===== src/rtl/program_counter.sv =====
// Fetch-stage program counter: one register that takes either the sequential
// address or a redirect target on every rising edge, cleared asynchronously by clr.
module program_counter #(
  parameter int               pcen      = 32,
  parameter int               pcout     = 32,
  parameter logic [pcout-1:0] RESET_VEC = {pcout{1'b0}}
) (
  input  logic             clk,
  input  logic             clr,
  input  logic             load_en,
  input  logic [pcen-1:0]  pc_next,
  input  logic [pcen-1:0]  load,
  output logic [pcout-1:0] pc
);

  logic [pcout-1:0] load_ext;
  logic [pcout-1:0] next_ext;
  logic [pcout-1:0] pc_d;
  logic [pcout-1:0] pc_q;

  // Narrow inputs are zero-extended, wide inputs keep only their low pcout bits.
  generate
    if (pcen >= pcout) begin : g_trunc
      assign load_ext = load[pcout-1:0];
      assign next_ext = pc_next[pcout-1:0];
    end else begin : g_zext
      assign load_ext = {{(pcout-pcen){1'b0}}, load};
      assign next_ext = {{(pcout-pcen){1'b0}}, pc_next};
    end
  endgenerate

  always_comb begin
    pc_d = pc_q;
    if (load_en) begin
      pc_d = load_ext;
    end else begin
      pc_d = next_ext;
    end
  end

  always_ff @(posedge clk or posedge clr) begin
    if (clr) begin
      pc_q <= RESET_VEC;
    end else begin
      pc_q <= pc_d;
    end
  end

  assign pc = pc_q;

endmodule


===== config.mk =====
export PLATFORM = ihp-sg13g2
export DESIGN_NAME = program_counter
export DESIGN_NICKNAME = d
export VERILOG_FILES = /design/src/rtl/program_counter.sv
export SDC_FILE = /design/constraint.sdc
export NUM_CORES = 1
export LEC_CHECK = 0
export BUFFER_PORTS_ARGS = -buffer_cell sg13g2_buf_4
export CORE_UTILIZATION = 45
export DETAILED_ROUTE_END_ITERATION = 8
export PLACE_DENSITY = 0.95
export SKIP_LAST_GASP = 1
export SLEW_MARGIN = 20
export SYNTH_ARGS = -nofsm -noshare
export SYNTH_HDL_FRONTEND = slang
export SYNTH_SLANG_ARGS = --single-unit

===== constraint.sdc =====
create_clock -name clk -period 1.65 [get_ports clk]
set_input_delay 0.0825 -clock clk [delete_from_list [all_inputs] [get_ports clk]]
set_output_delay 0.0825 -clock clk [all_outputs]
set_load 0.005 [all_outputs]

==> results_dict.tcl, run 1 <==
set metrics [dict create \
    rsz0062_at_grt "false" \
    viasPerCell 5.17 \
    drive_gt1_share_pct 60.2 \
    rows 18 \
    syn-instance-count 69 \
    finish.utilization_pct 77.6 \
    use_metal2_pct 21.6 \
    fp.dieArea_um2 11500 \
    cp-start-kind "primary input" \
    cts-buffers-inserted 9 \
    cts_sinks 32 \
    path_class "in -> reg" \
    num-nets-final 250 \
    yosysWarningCount 1 \
    path_delay_family "buffers and inverters" \
    area_growth_pct 61.4 \
    status "complete, no violations" \
    cpMaxStageDelayCell "buf_1" \
    ys_types 5 \
    die_w_um 107 \
    cp_common_cell "buf_1" \
    antenna_cells 0 \
    largest_reg_flops 32 \
    drv_cap 0 \
    cts_tree "built" \
    crit_path_end_kind "flip-flop" \
    syn_area_um2 2340 \
    drv_fanout 0 \
    track_usage_pct 7.53 \
    place_hpwl_um 5270 \
    h-tree-depth 3 \
    drt_iter0_drc 67 \
    antenna_found_initial 0 \
    grt_use_metal3_pct 9.97 \
    core-area_um2 4870 \
    min_period_over_period_pct 41.8 \
    setup_tns_ns 0 \
    relSlewSlack_pct 90.9 \
    min_period_ns 0.690 \
    mappedNetlistNets 136 \
    ioPinCount 99 \
    ys_seq_area_share_pct 67.0 \
    slew_viol_final 0 \
    cp_num_cells 4 \
    start_util_pct 48.1 \
    ctsResizeCount 0 \
    tightest_slew_ns 0.229 \
    synth-seq-cells 32 \
    num_tap_cells 0 \
    wl_um 5930 \
    routabilityCongestion 0.605 \
    grt_overflow_total 0 \
    io_buffers 98 \
    p_per_area_nw_per_um2 446 \
    routed-via-count 936 \
    crit_chain "buf_4, buf_1, buf_1, mux2_1" \
    hold_buffers 0 \
    min_path_cells 2 \
    path_clk_slew_ns 0.04 \
    max-vdd-ir-drop_uv 3030 \
    syn_avg_cell_area_um2 33.9 \
    ant_nets 0 \
    cts_root_buf "buf_4" \
    grt_most_used_layer "Metal2" \
    cts_setup_buffers 0 \
    first_global_vias 1076 \
    max_freq_ghz 1.45 \
    power_leakage_uw 0.112 \
    hold_class "in -> reg" \
    firstDrtPassIters 4 \
    layout_commonest_cell "buf_4" \
    critPathMaxFanout 7 \
    finalSetupViolations 0 \
    drc 0 \
    arrival_ns 0.78 \
    max-clock-path-buffers 2 \
    required_ns 1.74 \
    critPathMaxStageDelay_ns 0.23 \
    hold_viol_final 0 \
    grt_max_degree 9 \
    die_y_um 107 \
    fillers 181 \
    layout_common_cells "107 x buf_4, 32 x dfrbpq_1, 30 x mux2_1" \
    path_buf_inv 3 \
    gr-usage-metal4_pct 0 \
    grt_pass1_wl_um 8580 \
    wire_per_inst_um 32.8 \
]
==> final cells by class <==
| type | count | area (µm²) | share of cell area, % |
|---|---|---|---|
| clock buffers | 9 | 131 | 3.46 |
| inverters | 1 | 5.44 | 0.144 |
| repair buffers | 107 | 1490 | 39.4 |
| flip-flops and latches | 32 | 1570 | 41.5 |
| multi-input cells | 32 | 584 | 15.5 |
==> layer usage <==
layer | part of all wire (%) | wire [µm] | up-vias
Metal5 | 0 | 0 | -
Metal1 | - | - | 492
Metal2 | 62 | 3690 | 424
Metal3 | 36 | 2140 | 20
Metal4 | 1.7 | 101 | 0
==> synthesized netlist by cell type, drive strengths merged <==
cell type	number	share of area, %
mux2	32	25
dfrbpq	32	67
buf	4	7.8
inv	1	0.23
==> power by group <==
part | internal [µW] | switching (µW) | total [µW]
clock | 199 | 157 | 356
combinational | 166 | 62.7 | 229
sequential | 1090 | 11.9 | 1100
==> worst paths after layout <==
check / slack [ns] / start / endpoint
setup / recovery: 0.96 / load_en / pc[12]
hold / removal: 0.07 / load[6] / pc[6]
max in group asynchronous: 1.00 / clr / pc[26]
min in group asynchronous: 0.19 / clr / pc[8]
==> through the flow <==
stage	instances	worst slack (ns)	hold WS [ns]	instance area, µm²	total power [µW]
6_report	181	0.960	0.0680	3780	1690
5_1_grt	181	0.934	0.0515	3780	1740
4_1_cts	181	0.964	0.0611	3780	1700
3_5_place_dp	172	0.747	0.277	3650	1340
3_3_place_gp	172	0.784	0.279	3650	1330
2_1_floorplan	69	0.806	0.212	2340	1180
==> kinds of logic after synthesis <==
logic type | count (synthesis) | share of synthesized area [%]
multiplexers | 32 | 25.0
flip-flops | 32 | 67.0
buffers and inverters | 5 | 7.99
Note: power is estimated with default switching activity, not from simulation.
==> inputs of run 2 (changes only) <==
- CORE_UTILIZATION: 45 -> 42
- PLACE_DENSITY: 0.95 -> 0.92
- clock period: 1.65 -> 0.8 ns (I/O delays scaled with it)
==> results_dict.tcl, run 2 (same netlist as run 1, synthesis figures left out) <==
set metrics [dict create \
    status "complete, no violations" \
    die_w_um 110 \
    first_global_vias 1007 \
    place_inst 173 \
    p_per_area_nw_per_um2 892 \
    track_usage_pct 8.01 \
    path_delay_family "flip-flops" \
    power_leakage_uw 0.133 \
    antenna_cells 0 \
    path_class "reg -> out" \
    ant_nets 0 \
    io_buffers 98 \
    fp.dieArea_um2 12000 \
    core-area_um2 5310 \
    cts_root_buf "buf_4" \
    routabilityCongestion 0.597 \
    arrival_ns 0.51 \
    power_frac_seq_pct 63.6 \
    cp-start-kind "flip-flop" \
    layout.cells.non_filler 194 \
    hold_buffers 0 \
    tightest_slew_ns 0.232 \
    critPathMaxStageDelay_ns 0.20 \
    layout_commonest_cell "buf_4" \
    ioPinCount 99 \
    worst_slack_ns 0.250 \
    max-clock-path-buffers 2 \
    wl_metal2_um 3820 \
    start_util_pct 44.1 \
    drt_iter0_drc 85 \
    crit_path_end_kind "output port" \
    cts_setup_buffers 0 \
    grt_overflow_total 0 \
    rsz0062_at_grt "false" \
    cpMaxStageDelayCell "dfrbpq_1" \
    h-tree-depth 3 \
    grt_max_degree 9 \
    pre_cts_slack_ns 0.111 \
    intPower_uw 3040 \
    relSlewSlack_pct 90.7 \
    min_period_over_period_pct 68.7 \
    finalSetupViolations 0 \
    required_ns 0.76 \
    routed-wl-metal3_um 3170 \
    num-nets-final 263 \
    wire_per_inst_um 36.8 \
    p_clk_share_pct 21.5 \
    antenna_found_initial 0 \
    place_hpwl_um 5360 \
    drc 0 \
    area_growth_pct 71.1 \
    die_y_um 110 \
    grt_pass1_wl_um 9530 \
    drv_fanout 0 \
    cts_tree "built" \
    rows 19 \
    place_area_um2 3680 \
    max-vdd-ir-drop_uv 4780 \
    routed-via-count 996 \
    wl_um 7140 \
    num_tap_cells 0 \
    drive_gt1_share_pct 58.8 \
    hold_class "in -> reg" \
    min_period_ns 0.550 \
    slew_viol_final 0 \
    p_switching_uw 534 \
    wl_metal4_um 146 \
    ctsResizeCount 0 \
    cts-buffers-inserted 9 \
    path_buf_inv 1 \
    firstDrtPassIters 4 \
    viasPerCell 5.13 \
    path_clk_slew_ns 0.04 \
    layout_common_cells "107 x buf_4, 32 x dfrbpq_1, 30 x mux2_1" \
    combPwrFrac_pct 14.9 \
    drv_cap 0 \
    fin_area_um2 4000 \
    max_freq_ghz 1.82 \
    setup_tns_ns 0 \
    crit_chain "buf_4" \
    cts_sinks 32 \
    fillers 184 \
    largest_reg_flops 32 \
    swShare_pct 15.0 \
    hold_viol_final 0 \
    critPathMaxFanout 1 \
]
==> run 2: cell count changes in the layout (fill, tap and decap cells not counted) <==
| cell | change |
|---|---|
| inv_2 | +1 |
| inv_1 | -1 |
| buf_1 | -3 |
| buf_8 | +1 |
| dlygate4sd3_1 | +12 |
| buf_2 | +3 |
==> run 2: final timing paths <==
check                            start  endpoint  slack, ns  cells after the start
hold / removal             pc_next[18]    pc[18]       0.02                      2
min in group asynchronous          clr    pc[12]       0.08                      2
setup / recovery                 pc[4]     pc[4]       0.25                      1
max in group asynchronous          clr    pc[15]       0.41                      3
==> run 2: area by class of cell <==
type	instances	area [µm²]	share of cell area, %
clock buffers	9	131	3.26
inverters	1	7.26	0.181
multi-input cells	32	584	14.6
flip-flops and latches	32	1570	39.2
repair buffers	120	1710	42.8
==> run 2: per-layer routing <==
metal | vias to the layer above | GRT usage, % | share of wire (%)
Metal1 | 524 | - | -
Metal2 | 454 | 20.7 | 54
Metal3 | 18 | 12.4 | 44
Metal4 | 0 | 0 | 2.0
Metal5 | - | 0 | 0
==> run 2: power by group through the flow <==
stage	sequential, µW	clock, µW	combinational, µW
6_report	2270	766	532
5_1_grt	2280	841	561
3_3_place_gp	2280	0	467
2_1_floorplan	2280	0	157
4_1_cts	2270	783	493
3_5_place_dp	2290	0	484
==> run 2: stage by stage <==
step	util (%)	power [µW]	hold slack, ns
6_report	75.4	3570	0.0160
5_1_grt	75.4	3680	0.00211
4_1_cts	71.7	3550	0.00948
3_5_place_dp	69.2	2770	0.236
3_3_place_gp	69.2	2750	0.234
2_1_floorplan	-	2440	0.169
==> inputs of run 3 (changes only) <==
- ABC_AREA: unset -> 1
- CORE_UTILIZATION: 42 -> 45
- PLACE_DENSITY: 0.92 -> 0.93
==> results_dict.tcl, run 3 <==
set metrics [dict create \
    status "complete, no violations" \
    yosysWarningCount 1 \
    fp.dieArea_um2 12900 \
    wl_um 8520 \
    synthMostInstantiatedCell "nand2_2" \
    synth_top_area_share_pct 56.5 \
    power_leakage_uw 0.119 \
    syn_area_um2 2770 \
    synth_top_cell_by_area "dfrbpq_1" \
    intPower_uw 3140 \
    drv_cap 0 \
    tightest_slew_ns 0.226 \
    path_buf_inv 1 \
    synth_xor_area_share_pct 0 \
    relSlewSlack_pct 91.0 \
    min_path_cells 3 \
    place_hpwl_um 5550 \
    cts_root_buf "buf_4" \
    die_w_um 114 \
    synth_compound_area_share_pct 0 \
    finish.utilization_pct 85.7 \
    fillers 197 \
    swShare_pct 16.5 \
    syn_avg_cell_area_um2 20.2 \
    cts_sinks 32 \
    synth_ff_type "dfrbpq_1" \
    cp-start-kind "flip-flop" \
    routabilityCongestion 0.533 \
    grt_max_degree 9 \
    finalSetupViolations 0 \
    use_metal2_pct 27.6 \
    critPathMaxFanout 1 \
    place_area_um2 4070 \
    antenna_cells 0 \
    drt_iter0_drc 101 \
    ys_types 7 \
    layout_common_cells "107 x buf_4, 60 x nand2_2, 53 x dlygate4sd3_1" \
    rows 20 \
    rsz0062_at_grt "false" \
    ant_nets 0 \
    synth-simple-area-share_pct 33.0 \
    first_global_vias 1579 \
    required_ns 0.76 \
    hold_viol_final 0 \
    ctsResizeCount 0 \
    critPathMaxStageDelay_ns 0.19 \
    synth_top_cells_by_area "dfrbpq_1 57%, nand2_2 24%, nand2_1 9.4%" \
    antenna_found_initial 0 \
    syn-instance-count 137 \
    drv_fanout 0 \
    p_switching_uw 620 \
    start_util_pct 46.9 \
    io_buffers 98 \
    hold_buffers 50 \
    largest_reg_flops 32 \
    synth_comb_area_leader "simple AND/OR/NAND/NOR gates" \
    track_usage_pct 9.38 \
    synth-seq-cells 32 \
    power_frac_seq_pct 60.8 \
    hold_path_startpoint "load[13]" \
    hold_class "in -> reg" \
    routed-wl-metal3_um 3020 \
    routed-via-count 1523 \
    firstDrtPassIters 4 \
    crit_path_end_kind "output port" \
    cts_tree "built" \
    max-clock-path-buffers 2 \
    die_y_um 114 \
    wl_metal2_um 5170 \
    hold-path-endpoint "pc[13]" \
    crit_chain "buf_4" \
    h-tree-depth 3 \
    max-vdd-ir-drop_uv 5680 \
    ys_seq_area_share_pct 56.5 \
    setup_tns_ns 0 \
    path_delay_family "flip-flops" \
    min_period_over_period_pct 67.9 \
    layout_commonest_cell "buf_4" \
    grt_most_used_layer "Metal2" \
    fin_area_um2 5070 \
    grt_use_metal3_pct 11.5 \
    combPwrFrac_pct 18.9 \
    cts_setup_buffers 0 \
    core-area_um2 5910 \
    mappedNetlistNets 204 \
    viasPerCell 4.98 \
    p_per_area_nw_per_um2 742 \
    wl_metal4_um 334 \
    num-nets-final 375 \
    gr-usage-metal4_pct 0.450 \
    grt_pass1_wl_um 12500 \
    cts-buffers-inserted 9 \
    yosys-top-cells-count "60 x nand2_2, 36 x nand2_1, 32 x dfrbpq_1, 4 x buf_16, 3 x buf_8" \
    holdWs_ns 0.0101 \
    path_class "reg -> out" \
    slew_viol_final 0 \
    power_uw 3760 \
    num_tap_cells 0 \
    grt_overflow_total 0 \
    area_growth_pct 82.7 \
    drive_gt1_share_pct 56.9 \
    drc 0 \
    p_clk_share_pct 20.3 \
    min_period_ns 0.543 \
    max_freq_ghz 1.84 \
    cpMaxStageDelayCell "dfrbpq_1" \
    ioPinCount 99 \
    path_clk_slew_ns 0.04 \
    synth.area.mux_share_pct 0 \
    wire_per_inst_um 27.8 \
    arrival_ns 0.50 \
]
==> run 3: worst max path at each step <==
stage	startpoint	depth (start not counted)	to	slack, ns
floorplan	clr	1	pc[0]	0.31
global placement	load_en	4	pc[10]	0.20
detailed placement	load_en	4	pc[14]	0.18
CTS	pc[15]	1	pc[15]	0.26
global route	pc[0]	1	pc[0]	0.22
finish	pc[0]	1	pc[0]	0.26
==> run 3: routing by layer <==
metal | part of all wire [%] | vias to the layer above
Metal2 | 61 | 712
Metal5 | 0 | -
Metal1 | - | 779
Metal3 | 35 | 32
Metal4 | 3.9 | 0
==> run 3: cell type report <==
type / instances / area [µm²] / area share (%)
Multi-Input combinational cell: 96 / 914 / 18.0
Clock buffer: 9 / 131 / 2.58
Inverter: 2 / 41.7 / 0.823
Sequential cell: 32 / 1570 / 30.9
Timing Repair Buffer: 167 / 2410 / 47.6
==> run 3: power groups by stage <==
stage	sequential [µW]	combinational, µW	clock, µW
finish	2290	710	763
global route	2290	757	834
CTS	2280	688	759
detailed placement	2300	530	0
global placement	2300	517	0
floorplan	2300	199	0
==> run 3: through the flow <==
step / cells / setup slack, ns
3_5_place_dp: 244 / 0.181
6_report: 306 / 0.257
5_1_grt: 306 / 0.220
2_1_floorplan: 137 / 0.307
3_3_place_gp: 244 / 0.205
4_1_cts: 303 / 0.259
==> run 3: cell families (layout without fill, tap and decap cells) <==
| group | after synthesis | after routing |
|---|---|---|
| simple gates | 96 | 96 |
| flops | 32 | 32 |
| buf+inv | 9 | 178 |
